==> src/rtl/sram_bank_sequencer.sv <==
// sram_bank_sequencer: initiator side of the sram_2port_bank access protocol.
// Takes one read/write request at a time on a valid/ready interface. It then walks the
// bank's control pins through the Bennett-clock phase boundaries, and returns one
// response per accepted request.
//
// Ports:
//   clk, reset            system clock, synchronous active-low reset
//   clkpos                Bennett phase levels, synchronous to clk
//   req_*                 request channel (valid/ready, write flag, addresses, write data)
//   rsp_*                 response channel (valid/ready, write echo, captured read data)
//   Addr_A, Addr_B,       bank address/data/enable pins
//   DataIn, ReadEn,
//   WriteEn, RegWrtBar
//   outA, outB            bank read data
module sram_bank_sequencer #(
  parameter int unsigned WIDTH   = 10,
  parameter int unsigned ADDR_W  = 5,
  parameter int unsigned DATA_W  = 16,
  parameter int unsigned PH_ADDR = 2,
  parameter int unsigned PH_DATA = 4,
  parameter int unsigned PH_EN   = 6,
  parameter int unsigned PH_WEN  = 8,
  parameter int unsigned PH_WOFF = 9
) (
  input  logic              clk,
  input  logic              reset,
  input  logic [WIDTH-1:0]  clkpos,
  input  logic              req_valid,
  output logic              req_ready,
  input  logic              req_write,
  input  logic [ADDR_W-1:0] req_addr_a,
  input  logic [ADDR_W-1:0] req_addr_b,
  input  logic [DATA_W-1:0] req_wdata,
  output logic              rsp_valid,
  input  logic              rsp_ready,
  output logic              rsp_write,
  output logic [DATA_W-1:0] rsp_data_a,
  output logic [DATA_W-1:0] rsp_data_b,
  output logic [ADDR_W-1:0] Addr_A,
  output logic [ADDR_W-1:0] Addr_B,
  output logic [DATA_W-1:0] DataIn,
  output logic              ReadEn,
  output logic              WriteEn,
  output logic              RegWrtBar,
  input  logic [DATA_W-1:0] outA,
  input  logic [DATA_W-1:0] outB
);

  typedef enum logic [2:0] {
    IDLE, WAIT_ADDR, WAIT_DATA, WAIT_EN, WAIT_WEN, WAIT_WOFF, WAIT_END, RESP
  } state_t;

  state_t            state;
  logic [WIDTH-1:0]  clkpos_d;
  logic [WIDTH-1:0]  rise;
  logic [WIDTH-1:0]  fall;
  logic              hold_write;
  logic [ADDR_W-1:0] hold_addr_a;
  logic [ADDR_W-1:0] hold_addr_b;
  logic [DATA_W-1:0] hold_wdata;

  // Phase edge detection against the previous clk sample.
  assign rise = clkpos & ~clkpos_d;
  assign fall = ~clkpos & clkpos_d;

  // Phases the protocol never consumes are folded here so they read as intentionally unused.
  logic unused_events;
  assign unused_events = ^{rise, fall};

  // Sequencer: each wait state consumes only its own phase event, so simultaneous
  // edges on other phases can never skip a step.
  always_ff @(posedge clk) begin
    if (!reset) begin
      state       <= IDLE;
      clkpos_d    <= '0;
      hold_write  <= 1'b0;
      hold_addr_a <= '0;
      hold_addr_b <= '0;
      hold_wdata  <= '0;
      req_ready   <= 1'b0;
      rsp_valid   <= 1'b0;
      rsp_write   <= 1'b0;
      rsp_data_a  <= '0;
      rsp_data_b  <= '0;
      Addr_A      <= '0;
      Addr_B      <= '0;
      DataIn      <= '0;
      ReadEn      <= 1'b0;
      WriteEn     <= 1'b0;
      RegWrtBar   <= 1'b0;
    end else begin
      clkpos_d <= clkpos;
      case (state)
        IDLE: begin
          req_ready <= 1'b1;
          if (req_valid && req_ready) begin
            hold_write  <= req_write;
            hold_addr_a <= req_addr_a;
            hold_addr_b <= req_addr_b;
            hold_wdata  <= req_wdata;
            req_ready   <= 1'b0;
            state       <= WAIT_ADDR;
          end
        end
        WAIT_ADDR: if (rise[PH_ADDR]) begin
          Addr_A <= hold_addr_a;
          Addr_B <= hold_addr_b;
          state  <= WAIT_DATA;
        end
        WAIT_DATA: if (rise[PH_DATA]) begin
          DataIn <= hold_write ? hold_wdata : '0;
          state  <= WAIT_EN;
        end
        WAIT_EN: if (rise[PH_EN]) begin
          if (hold_write) RegWrtBar <= 1'b1;
          else            ReadEn    <= 1'b1;
          state <= WAIT_WEN;
        end
        WAIT_WEN: if (rise[PH_WEN]) begin
          if (hold_write) begin
            WriteEn    <= 1'b1;
            rsp_data_a <= '0;
            rsp_data_b <= '0;
            state      <= WAIT_WOFF;
          end else begin
            // Bank outputs are still driven here because ReadEn drops at this same edge.
            ReadEn     <= 1'b0;
            rsp_data_a <= outA;
            rsp_data_b <= outB;
            state      <= WAIT_END;
          end
        end
        WAIT_WOFF: if (rise[PH_WOFF]) begin
          WriteEn <= 1'b0;
          state   <= WAIT_END;
        end
        WAIT_END: if (fall[PH_EN]) begin
          RegWrtBar <= 1'b0;
          rsp_valid <= 1'b1;
          rsp_write <= hold_write;
          state     <= RESP;
        end
        RESP: if (rsp_ready) begin
          rsp_valid <= 1'b0;
          req_ready <= 1'b1;
          state     <= IDLE;
        end
        default: state <= IDLE;
      endcase
    end
  end

endmodule

==> config.mk <==
export PLATFORM = ihp-sg13g2
export DESIGN_NAME = sram_bank_sequencer
export DESIGN_NICKNAME = d
export VERILOG_FILES = /design/src/rtl/sram_bank_sequencer.sv
export SDC_FILE = /design/constraint.sdc
export NUM_CORES = 1
export LEC_CHECK = 0
export BUFFER_PORTS_ARGS = -buffer_cell sg13g2_buf_4
export CORE_ASPECT_RATIO = 1.25
export CORE_UTILIZATION = 35
export DETAILED_ROUTE_END_ITERATION = 10
export HOLD_SLACK_MARGIN = 0.02
export PLACE_DENSITY = 0.57
export SLEW_MARGIN = 0
export SYNTH_ARGS = -nofsm -noshare
export SYNTH_HDL_FRONTEND = slang
export SYNTH_SLANG_ARGS = --single-unit
==> constraint.sdc <==
create_clock -name clk -period 1.3 [get_ports clk]
set_clock_uncertainty 0.05 [all_clocks]
set_input_delay 0.195 -clock clk [delete_from_list [all_inputs] [get_ports clk]]
set_output_delay 0.195 -clock clk [all_outputs]
set_load 0.01 [all_outputs]
==> results of run 1 <==
==> metrics by stage <==
step | util | cell area [um2] | hold WS, ns | power, mW
finish | 0.518 | 12100 | 0.0728 | 8.06
global route | 0.518 | 12100 | 0.0571 | 8.36
CTS | 0.514 | 12000 | 0.0518 | 8.14
detailed placement | 0.476 | 11100 | 0.235 | 5.30
global placement | 0.476 | 11100 | 0.228 | 5.27
floorplan | - | 8960 | 0.223 | 5.01
==> logic make-up (layout without fill, tap and decap cells) <==
| group | after synthesis | count (layout) | share of synthesized area |
|---|---|---|---|
| buffers and inverters | 74 | 267 | 0.0682 |
| flip-flops | 99 | 99 | 0.588 |
| AO/OA/AOI/OAI | 73 | 73 | 0.0842 |
| other | 1 | 99 | 0.000880 |
| multiplexers | 27 | 27 | 0.0594 |
| AND/OR/NAND/NOR | 192 | 192 | 0.200 |
==> layout by cell type (no fill, tap or decap), types with 2 or more instances in the layout <==
cell,instances
a21o_1,2
a21oi_1,63
a221oi_1,4
a22oi_1,2
and2_1,34
and3_1,3
buf_1,43
buf_16,16
buf_2,8
buf_4,140
buf_8,4
dfrbpq_1,98
dlygate4sd3_1,5
inv_1,51
mux2_1,27
nand2_1,29
nand2b_1,18
nand3_1,21
nand3b_1,2
nor2_1,41
nor2b_1,3
nor3_1,27
nor3_2,9
nor4_1,2
o21ai_1,2
or2_1,2
tiehi,99
==> worst reg2reg max path: stages (launching register included) <==
cell,delay [ns]
dfrbpq_1,0.18
buf_4,0.10
buf_1,0.08
or2_1,0.07
o21ai_1,0.05
a221oi_1,0.17
buf_1,0.15
nand3_1,0.11
a21oi_1,0.10
==> repair_timing <==
action | in CTS | in global routing
resized for setup | 0 | 11
hold buffers | 5 | 0
endpoints found under the setup margin | 0 | 19
setup buffers | 0 | 2
endpoints found under the hold margin | 5 | 0
==> power breakdown <==
part	internal [mW]	total [mW]	switching [mW]
Combinational	0.476	0.857	0.381
Sequential	4.34	4.41	0.0716
Clock	1.87	2.79	0.921
Total	6.69	8.06	1.37
==> state kept, by name (all words and copies together) (netlist names) <==
| name | cells |
|---|---|
| DataIn | 16 |
| hold_wdata | 16 |
| rsp_data_a | 16 |
| rsp_data_b | 16 |
| Addr_A | 5 |
| Addr_B | 5 |
| clkpos_d | 5 |
| hold_addr_a | 5 |
| hold_addr_b | 5 |
| state | 3 |
| ReadEn | 1 |
| RegWrtBar | 1 |
| WriteEn | 1 |
| hold_write | 1 |
| req_ready | 1 |
| rsp_valid | 1 |
| rsp_write | 1 |
==> final cells by class <==
class                      instances  area (um2)  share of cell area
timing repair buffer             199        2570               0.213
inverter                          38         207              0.0172
sequential                        99        4850               0.402
clock buffer                      17         749              0.0622
clock inverter                    13        70.8             0.00587
multi-input combinational        292        2890               0.240
tie                               99         719              0.0596
==> worst paths after layout <==
| kind | to | slack, ns | startpoint | depth (start not counted) |
|---|---|---|---|---|
| max | rsp_data_a[5]$_SDFFE_PN0P_ | 0.05 | clkpos[8] | 10 |
| min | rsp_data_a[11]$_SDFFE_PN0P_ | 0.07 | outA[11] | 5 |
| max reg2reg | state[2]$_SDFFE_PN0P_ | 0.11 | state[2]$_SDFFE_PN0P_ | 8 |
| min reg2reg | Addr_B[3]$_SDFFE_PN0P_ | 0.25 | hold_addr_b[3]$_SDFFE_PN0P_ | 2 |
==> Yosys cell counts <==
master / number / area (um2)
tiehi: 1 / 7.26
nor3_2: 1 / 16.3
nor2b_2: 1 / 12.7
a221oi_1: 4 / 58.1
nor4_1: 2 / 21.8
buf_2: 5 / 45.4
or2_1: 2 / 18.1
nor3_1: 35 / 318
nand2_1: 29 / 210
buf_8: 3 / 70.8
dfrbpq_1: 99 / 4850
inv_1: 38 / 207
nand2b_1: 18 / 163
o21ai_1: 2 / 18.1
mux2_1: 27 / 490
and2_1: 34 / 308
and3_1: 3 / 38.1
a22oi_1: 2 / 21.7
nor2_1: 41 / 298
nand3_1: 21 / 191
nor2b_1: 3 / 27.2
a21oi_1: 63 / 572
buf_1: 23 / 167
a21o_1: 2 / 25.4
buf_4: 5 / 72.6
nand3b_1: 2 / 25.4
==> routing by layer <==
| layer | up-vias | global-route usage | share of wire |
|---|---|---|---|
| Metal5 | - | 0 | 0 |
| Metal4 | 0 | 0.00113 | 0.014 |
| Metal3 | 45 | 0.107 | 0.46 |
| Metal2 | 1580 | 0.159 | 0.53 |
| Metal1 | 2087 | - | - |
==> impl_metrics.py, run 1 <==
metrics = {
    "pwr": {
        "cellPowerDensity_nw_per_um2": 669,
        "peakVddDrop_v": 0.00482,
        "leakage_nw": 784,
    },
    "synthesis": {
        "syn_area_um2": 8250,
        "synth_cell_types": 26,
        "synth-seq-cells": 99,
        "syn_area_per_cell_um2": 17.7,
        "yosysSeqAreaShare": 0.588,
        "synthCells": 466,
        "synth_warnings": 1,
    },
    "outcome": {
        "violations": "max-fanout violations",
        "status": "finished with violations",
    },
    "floorplanning": {
        "rows": 45,
        "chipHeight_um": 207,
        "tapCellCount": 0,
        "pin_count": 137,
        "start_util": 0.355,
        "die_w_um": 172,
        "die_area_um2": 35600,
        "core_area_um2": 23300,
    },
    "sta": {
        "min_period_ns": 1.25,
        "maxSlewViolCount": 0,
        "setup_viol": 0,
        "final.setup.worst_slack_ns": 0.0547,
        "drv_fanout": 1,
        "maxSlewHeadroom": 0.898,
        "worst_pin_slew_ns": 0.256,
        "finalHoldViolations": 0,
        "period_share": 0.958,
        "rsz0062_at_grt": "true",
        "fmax_ghz": 0.803,
        "final.setup.tns_ns": 0,
    },
    "clock_network": {
        "cts.sinks": 99,
        "cts_buffers": 17,
        "clk_transition_reported_paths_ns": 0.03,
        "cts_tree": "done",
        "h-tree-depth": 4,
        "clk_path_buf_depth": 2,
        "cts-root-buf": "buf_8",
        "clk_latency_ns": 0.29,
    },
    "critical_path": {
        "path_common_cell": "buf_8",
        "critical_path_class": "input pin to register",
        "arrival_ns": 1.37,
        "required_ns": 1.42,
        "slowest_delay_ns": 0.35,
        "crit_fanout": 8,
        "critPathSlowestCell": "dlygate4sd3_1",
        "cp_num_buf_inv": 6,
        "crit_chain": "dlygate4sd3_1 > buf_4 > nand2b_1 > nand3b_1 > buf_8 > buf_8 > buf_2 > buf_1 > a21oi_1 > nor2_1",
        "crit_path_start_kind": "input pin",
        "crit_family": "buffers and inverters",
        "endpoint_kind": "register",
    },
    "global_routing": {
        "grt_start_max_net_pins": 17,
        "grt_pass1_wl_um": 26500,
        "antenna_found_initial": 0,
        "grt_usage": 0.0656,
        "overflow": 0,
        "grt_pass1_vias": 4013,
    },
    "routing": {
        "firstDrtPassIters": 4,
        "route.detailed.drc": 0,
        "wl_metal4_um": 242,
        "drt.antenna.violating_nets": 0,
        "wl_per_cell_um": 22.4,
        "drt-initial-drc-count": 180,
        "vias_per_cell": 4.90,
        "wl_metal3_um": 7770,
        "wirelength_um": 16900,
        "dr_total_vias": 3712,
        "wl_metal2_um": 8920,
    },
    "placed_design": {
        "gp_congestion": 0.521,
        "pre_cts_ws_ns": 0.0569,
        "place_hpwl_um": 13700,
        "post-place-cells": 720,
        "numPortBuffers": 131,
    },
    "worst_hold_path": {
        "hold_path.class": "input pin to register",
    },
    "final_layout": {
        "finalNonFillerCells": 757,
        "nets": 819,
        "nFillCells": 1328,
        "layout-drive-gt1-share": 0.236,
        "areaGrowthSynthToFinish_pct": 46.1,
        "diodes": 0,
    },
    "job": {
        "maxCapViolations": 0,
    },
}
Note: power is estimated with default switching activity, not from simulation.
==> run 2: changes to the inputs <==
--- a/config.mk
+++ b/config.mk
@@ -5,9 +5,11 @@
 export SDC_FILE = /design/constraint.sdc
 export NUM_CORES = 1
 export LEC_CHECK = 0
+export ABC_AREA = 1
 export BUFFER_PORTS_ARGS = -buffer_cell sg13g2_buf_4
 export CORE_ASPECT_RATIO = 1.25
 export CORE_UTILIZATION = 35
+export CTS_BUF_LIST = sg13g2_buf_4 sg13g2_buf_8
 export DETAILED_ROUTE_END_ITERATION = 10
 export HOLD_SLACK_MARGIN = 0.02
 export PLACE_DENSITY = 0.57
==> constraint.sdc (replaced) <==
create_clock -name clk -period 1.3 [get_ports clk]
set_clock_uncertainty 0.05 [all_clocks]
set_input_delay 0.065 -clock clk [delete_from_list [all_inputs] [get_ports clk]]
set_output_delay 0.065 -clock clk [all_outputs]
set_load 0.01 [all_outputs]
==> run 2 against run 1 <==
Largest cell class unchanged. Hold slack lost 0.014 ns. Clock power is 37% lower. Via count is 9.0% higher. Routed wire length increased by 4.9%. The flow still finishes with violations (max-fanout violations). Largest power group unchanged. Cell count grew 10%. Combinational power up 62%. Register-to-register slack about the same. Total power shrank 0.49%. Sequential power grew 10%. Synthesized cell count increased by 3.2%. Non-clock buffer count grew 57. Worst setup slack better by 0.052 ns.
==> impl_metrics.py, run 2 <==
metrics = {
    "sta": {
        "fmax_ghz": 0.838,
        "period_share": 0.918,
        "worst_pin_slew_ns": 0.164,
        "min_period_ns": 1.19,
        "maxSlewViolCount": 0,
        "drv_fanout": 1,
        "setup_viol": 0,
        "final.setup.tns_ns": 0,
        "whs_ns": 0.0593,
        "rsz0062_at_grt": "false",
        "finalHoldViolations": 0,
        "maxSlewHeadroom": 0.934,
    },
    "synthesis": {
        "synthCells": 481,
        "yosysMostFrequentCell": "dfrbpq_1",
        "syn_area_per_cell_um2": 16.8,
        "synth.top_cell.area_share": 0.601,
        "synth_cell_types": 21,
        "synth_warnings": 1,
        "yosysSeqAreaShare": 0.601,
        "syn_area_um2": 8070,
        "synth-seq-cells": 99,
        "synthTopCellsByCount": "dfrbpq_1 (99), a21oi_1 (92), nor2_1 (57), inv_1 (56), nor3_1 (54)",
        "synth_area_leaders": "dfrbpq_1 (60%), a21oi_1 (10%), nor3_1 (6.1%), nor2_1 (5.1%), o21ai_1 (4.4%)",
        "yosysTopAreaCell": "dfrbpq_1",
        "synthFlopType": "dfrbpq_1",
    },
    "worst_hold_path": {
        "hold_path.class": "input pin to register",
        "min_to": "rsp_valid$_SDFFE_PN0P_",
        "hold_start": "rsp_ready",
        "whs_path_depth": 4,
    },
    "pwr": {
        "cellPowerDensity_nw_per_um2": 650,
        "leakage_nw": 732,
        "clkPwrFrac": 0.220,
        "switchingPower_mw": 1.65,
        "p_int_mw": 6.37,
        "swShare": 0.206,
        "p_comb_frac": 0.174,
        "pwr-share-seq": 0.606,
        "peakVddDrop_v": 0.00705,
    },
    "floorplanning": {
        "core_area_um2": 22500,
        "die_area_um2": 35000,
        "rows": 44,
        "tapCellCount": 0,
        "start_util": 0.358,
        "pin_count": 137,
        "die_w_um": 171,
        "chipHeight_um": 205,
    },
    "clock_network": {
        "cts-root-buf": "buf_8",
        "clk_path_buf_depth": 2,
        "clk_latency_ns": 0.23,
        "cts_buffers": 17,
        "h-tree-depth": 4,
        "clk_transition_reported_paths_ns": 0.03,
        "cts_tree": "done",
        "cts.sinks": 99,
    },
    "placed_design": {
        "gp_congestion": 0.535,
        "numPortBuffers": 131,
        "place_hpwl_um": 14000,
    },
    "final_layout": {
        "mostFrequentLayoutCells": "buf_4 (133), tiehi (99), dfrbpq_1 (98)",
        "layout-drive-gt1-share": 0.201,
        "layout_commonest_cell": "buf_4",
        "diodes": 0,
        "nets": 896,
        "areaGrowthSynthToFinish_pct": 53.0,
    },
    "global_routing": {
        "top_usage_layer": "Metal2",
        "grt_usage": 0.0710,
        "antenna_found_initial": 0,
        "grt_start_max_net_pins": 17,
        "grt_pass1_vias": 4332,
        "overflow": 0,
        "grtUsagemetal2": 0.179,
        "grt_pass1_wl_um": 28500,
        "grt.metal4_usage": 0,
        "metal3_usage": 0.111,
    },
    "job": {
        "maxCapViolations": 0,
    },
    "critical_path": {
        "regToRegEndpoint": "rsp_data_a[12]$_SDFFE_PN0P_",
        "r2r_cells": 7,
        "endpoint_kind": "register",
        "crit_fanout": 8,
        "crit_path_start_kind": "register",
        "critical_path_class": "register to register",
        "crit_start": "state[2]$_SDFFE_PN0P_",
        "r2r_slack_ns": 0.11,
        "arrival_ns": 1.25,
        "crit-reg2reg-launch": "state[2]$_SDFFE_PN0P_",
        "required_ns": 1.36,
    },
    "outcome": {
        "violations": "max-fanout violations",
        "status": "finished with violations",
    },
    "routing": {
        "route.detailed.drc": 0,
        "vias_per_cell": 4.85,
        "drt-initial-drc-count": 127,
        "firstDrtPassIters": 4,
        "dr_total_vias": 4046,
        "wirelength_um": 17800,
        "drt.antenna.violating_nets": 0,
        "wl_per_cell_um": 21.3,
    },
}
run 2: cell count changes after synthesis, moves of 16 or more:
| cell | before | now |
|---|---|---|
| and2_1 | 34 | 0 |
| mux2_1 | 27 | 0 |
| nor2_1 | 41 | 57 |
| nor3_1 | 35 | 54 |
| a21oi_1 | 63 | 92 |
| nand3_1 | 21 | 4 |
| o21ai_1 | 2 | 39 |
| inv_1 | 38 | 56 |
run 2: worst max-delay path by stage:
stage,slack (ns),endpoint,depth (start not counted)
after floorplan,0.35,hold_addr_a[0]$_SDFFE_PN0P_,7
after global placement,0.14,hold_addr_b[3]$_SDFFE_PN0P_,8
after detailed placement,0.11,rsp_data_b[5]$_SDFFE_PN0P_,7
after CTS,0.09,rsp_data_b[5]$_SDFFE_PN0P_,7
after global routing,0.0009,rsp_data_b[0]$_SDFFE_PN0P_,6
final,0.11,rsp_data_a[12]$_SDFFE_PN0P_,7
run 2: cells by family (layout without fill, tap and decap cells):
logic type,after synthesis,count (layout),synth area share
compound gates,132,132,0.149
buf+inv,90,345,0.0864
flops,99,99,0.601
other cells,1,99,0.000899
simple gates,159,159,0.163
run 2: worst max-delay path, stage by stage, from the launching register on:
cell,delay [ns]
dfrbpq_1,0.27
inv_4,0.08
nor3_2,0.12
nand2_2,0.10
buf_2,0.14
buf_1,0.16
a21oi_1,0.11
nor3_1,0.05
run 2: layout make-up:
type / count / area [um2]
Tie cell: 99 / 719
Sequential cell: 99 / 4850
Inverter: 59 / 337
Timing Repair Buffer: 256 / 3450
Clock buffer: 17 / 401
Multi-Input combinational cell: 291 / 2510
Clock inverter: 13 / 70.8
Fill cell: 1216 / 10200
run 2: layer usage:
layer	up-vias	wire length, um
Metal5	-	1
Metal1	2262	-
Metal2	1746	9700
Metal3	36	7820
Metal4	2	223
run 2: power by group through the flow:
stage	registers (mW)	clock network (mW)	logic [mW]
2_1_floorplan	4.89	0	0.726
5_1_grt	4.89	1.93	1.56
3_3_place_gp	4.90	0	1.25
4_1_cts	4.87	1.83	1.40
6_report	4.86	1.76	1.39
3_5_place_dp	4.91	0	1.27
run 2: repair_timing:
item | in CTS | in global routing
hold buffers | 66 | 0
setup endpoints to repair | 0 | 2
resized for setup | 0 | 1
hold endpoints to repair | 66 | 0
setup buffers | 0 | 0
run 2: stage by stage:
stage	instances	setup slack [ns]	power, mW	instance area, um2	util
after floorplan	579	0.349	5.61	8780	-
after global placement	737	0.136	6.15	10800	0.479
after detailed placement	738	0.105	6.18	10800	0.480
after CTS	834	0.0943	8.09	12300	0.548
after global routing	834	0.000926	8.39	12300	0.548
final	834	0.107	8.02	12300	0.548
==> run 3: changes to the inputs <==
--- a/config.mk
+++ b/config.mk
@@ -5,15 +5,16 @@
 export SDC_FILE = /design/constraint.sdc
 export NUM_CORES = 1
 export LEC_CHECK = 0
-export ABC_AREA = 1
 export BUFFER_PORTS_ARGS = -buffer_cell sg13g2_buf_4
+export CELL_PAD_IN_SITES_DETAIL_PLACEMENT = 0
+export CELL_PAD_IN_SITES_GLOBAL_PLACEMENT = 1
 export CORE_ASPECT_RATIO = 1.25
 export CORE_UTILIZATION = 35
 export CTS_BUF_LIST = sg13g2_buf_4 sg13g2_buf_8
 export DETAILED_ROUTE_END_ITERATION = 10
 export HOLD_SLACK_MARGIN = 0.02
-export PLACE_DENSITY = 0.57
-export SLEW_MARGIN = 0
+export PLACE_DENSITY = 0.69
+export SLEW_MARGIN = 20
 export SYNTH_ARGS = -nofsm -noshare
 export SYNTH_HDL_FRONTEND = slang
 export SYNTH_SLANG_ARGS = --single-unit
==> run 3 against run 2 <==
The flow still finishes with violations (max-fanout violations). Register-to-register slack about the same. First-iteration DRC count grew 18%. Fmax decreased by 1.4%. Critical path type is now input pin to register. Largest power group unchanged.
==> impl_metrics.py, run 3 (synthesis results as in run 1) <==
metrics = {
    "pwr": {
        "total_power_mw": 7.06,
        "peakVddDrop_v": 0.00814,
        "cellPowerDensity_nw_per_um2": 584,
        "leakage_nw": 778,
    },
    "placed_design": {
        "dpl_cell_area_um2": 11000,
        "place_hpwl_um": 13800,
        "post-place-cells": 715,
        "numPortBuffers": 131,
        "pre_cts_ws_ns": 0.0650,
        "gp_congestion": 0.535,
    },
    "final_layout": {
        "layout-drive-gt1-share": 0.218,
        "layout_commonest_cell": "buf_4",
        "areaGrowthSynthToFinish_pct": 46.7,
        "mostFrequentLayoutCells": "buf_4 (139), tiehi (99), dfrbpq_1 (98)",
        "nets": 845,
        "fin_area_um2": 12100,
        "diodes": 0,
        "finalNonFillerCells": 783,
    },
    "clock_network": {
        "cts.sinks": 99,
        "cts_tree": "done",
        "clk_transition_reported_paths_ns": 0.03,
        "clk_path_buf_depth": 2,
        "cts-root-buf": "buf_8",
        "cts_buffers": 17,
        "h-tree-depth": 4,
        "clk_latency_ns": 0.23,
        "cts_setup_buffers": 0,
    },
    "routing": {
        "drt-initial-drc-count": 150,
        "vias_per_cell": 4.84,
        "wirelength_um": 17200,
        "drt.antenna.violating_nets": 0,
        "dr_total_vias": 3791,
        "wl_per_cell_um": 22.0,
        "route.detailed.drc": 0,
        "firstDrtPassIters": 4,
    },
    "global_routing": {
        "grt_pass1_vias": 4168,
        "grt_usage": 0.0668,
        "grt_pass1_wl_um": 27200,
        "overflow": 0,
        "antenna_found_initial": 0,
        "grt_start_max_net_pins": 17,
    },
    "critical_path": {
        "endpoint_kind": "register",
        "cp.depth": 7,
        "crit_chain": "dlygate4sd3_1 > buf_4 > nor2b_1 > and3_2 > buf_2 > nand3_1 > a21oi_1",
        "required_ns": 1.35,
        "critical_path_class": "input pin to register",
        "arrival_ns": 1.26,
        "crit_path_start_kind": "input pin",
        "cp_num_buf_inv": 3,
        "critPathSlowestCell": "dlygate4sd3_1",
        "r2r_cells": 8,
        "crit_fanout": 7,
        "crit_family": "buffers and inverters",
        "slowest_delay_ns": 0.35,
    },
    "worst_hold_path": {
        "whs_path_depth": 3,
        "hold_path.class": "input pin to register",
    },
    "sta": {
        "period_share": 0.930,
        "drv_fanout": 1,
        "setup_viol": 0,
        "final.setup.tns_ns": 0,
        "rsz0062_at_grt": "false",
        "maxSlewViolCount": 0,
        "fmax_ghz": 0.827,
        "final.setup.worst_slack_ns": 0.0908,
        "finalHoldViolations": 0,
        "min_period_ns": 1.21,
        "worst_pin_slew_ns": 0.256,
        "maxSlewHeadroom": 0.898,
    },
    "floorplanning": {
        "core_area_um2": 23300,
        "die_area_um2": 35600,
        "die_w_um": 172,
        "tapCellCount": 0,
        "start_util": 0.355,
        "rows": 45,
        "chipHeight_um": 207,
        "pin_count": 137,
    },
    "outcome": {
        "status": "finished with violations",
        "violations": "max-fanout violations",
    },
    "job": {
        "maxCapViolations": 0,
    },
}
## run 3: cell count changes in the layout (fill, tap and decap cells not counted), moves of 16 or more
cell / delta
nor3_1: -19
nor2_1: -16
dlygate4sd3_1: -28
o21ai_1: -37
mux2_1: +27
inv_1: -19
and2_1: +34
a21oi_1: -29
nand3_1: +17
## run 3: report_power, final
group | total [mW] | internal, mW | switching (mW)
registers | 4.41 | 4.33 | 0.0766
clock network | 1.76 | 0.984 | 0.776
logic | 0.892 | 0.515 | 0.377
total | 7.06 | 5.83 | 1.23
## run 3: layer usage
| metal | GRT usage | routed length [um] | vias to the layer above |
|---|---|---|---|
| Metal3 | 0.111 | 8120 | 15 |
| Metal5 | 0 | 0 | - |
| Metal4 | 0 | 47 | 0 |
| Metal2 | 0.161 | 9070 | 1639 |
| Metal1 | - | - | 2137 |
## run 3: cell type report
class	count	area [um2]
Clock buffer	17	401
Clock inverter	13	70.8
Fill cell	1329	11200
Inverter	38	209
Multi-Input combinational cell	292	2830
Sequential cell	99	4850
Tie cell	99	719
Timing Repair Buffer	225	3020
## run 3: path summary, 6_finish.rpt
kind	startpoint	end	slack (ns)
min	req_wdata[8]	hold_wdata[8]$_SDFFE_PN0P_	0.05
max reg2reg	state[2]$_SDFFE_PN0P_	rsp_data_b[12]$_SDFFE_PN0P_	0.11
max	clkpos[4]	DataIn[3]$_SDFFE_PN0P_	0.09
min reg2reg	hold_addr_a[4]$_SDFFE_PN0P_	Addr_A[4]$_SDFFE_PN0P_	0.24
## run 3: stage by stage
stage | util | hold slack, ns
finish | 0.520 | 0.0490
CTS | 0.520 | 0.0279
floorplan | - | 0.102
global route | 0.520 | 0.0226
global placement | 0.473 | 0.170
detailed placement | 0.473 | 0.172
## run 3: worst min-delay path: stages
cell and delay [ns]:
buf_4 0.06, mux2_1 0.10, and2_1 0.07
## run 3: timing repair
item / 4_1_cts / 5_1_grt
hold buffers: 38 / 0
hold endpoints to repair: 41 / 0
gates resized for setup: 0 / 4
endpoints found under the setup margin: 0 / 20
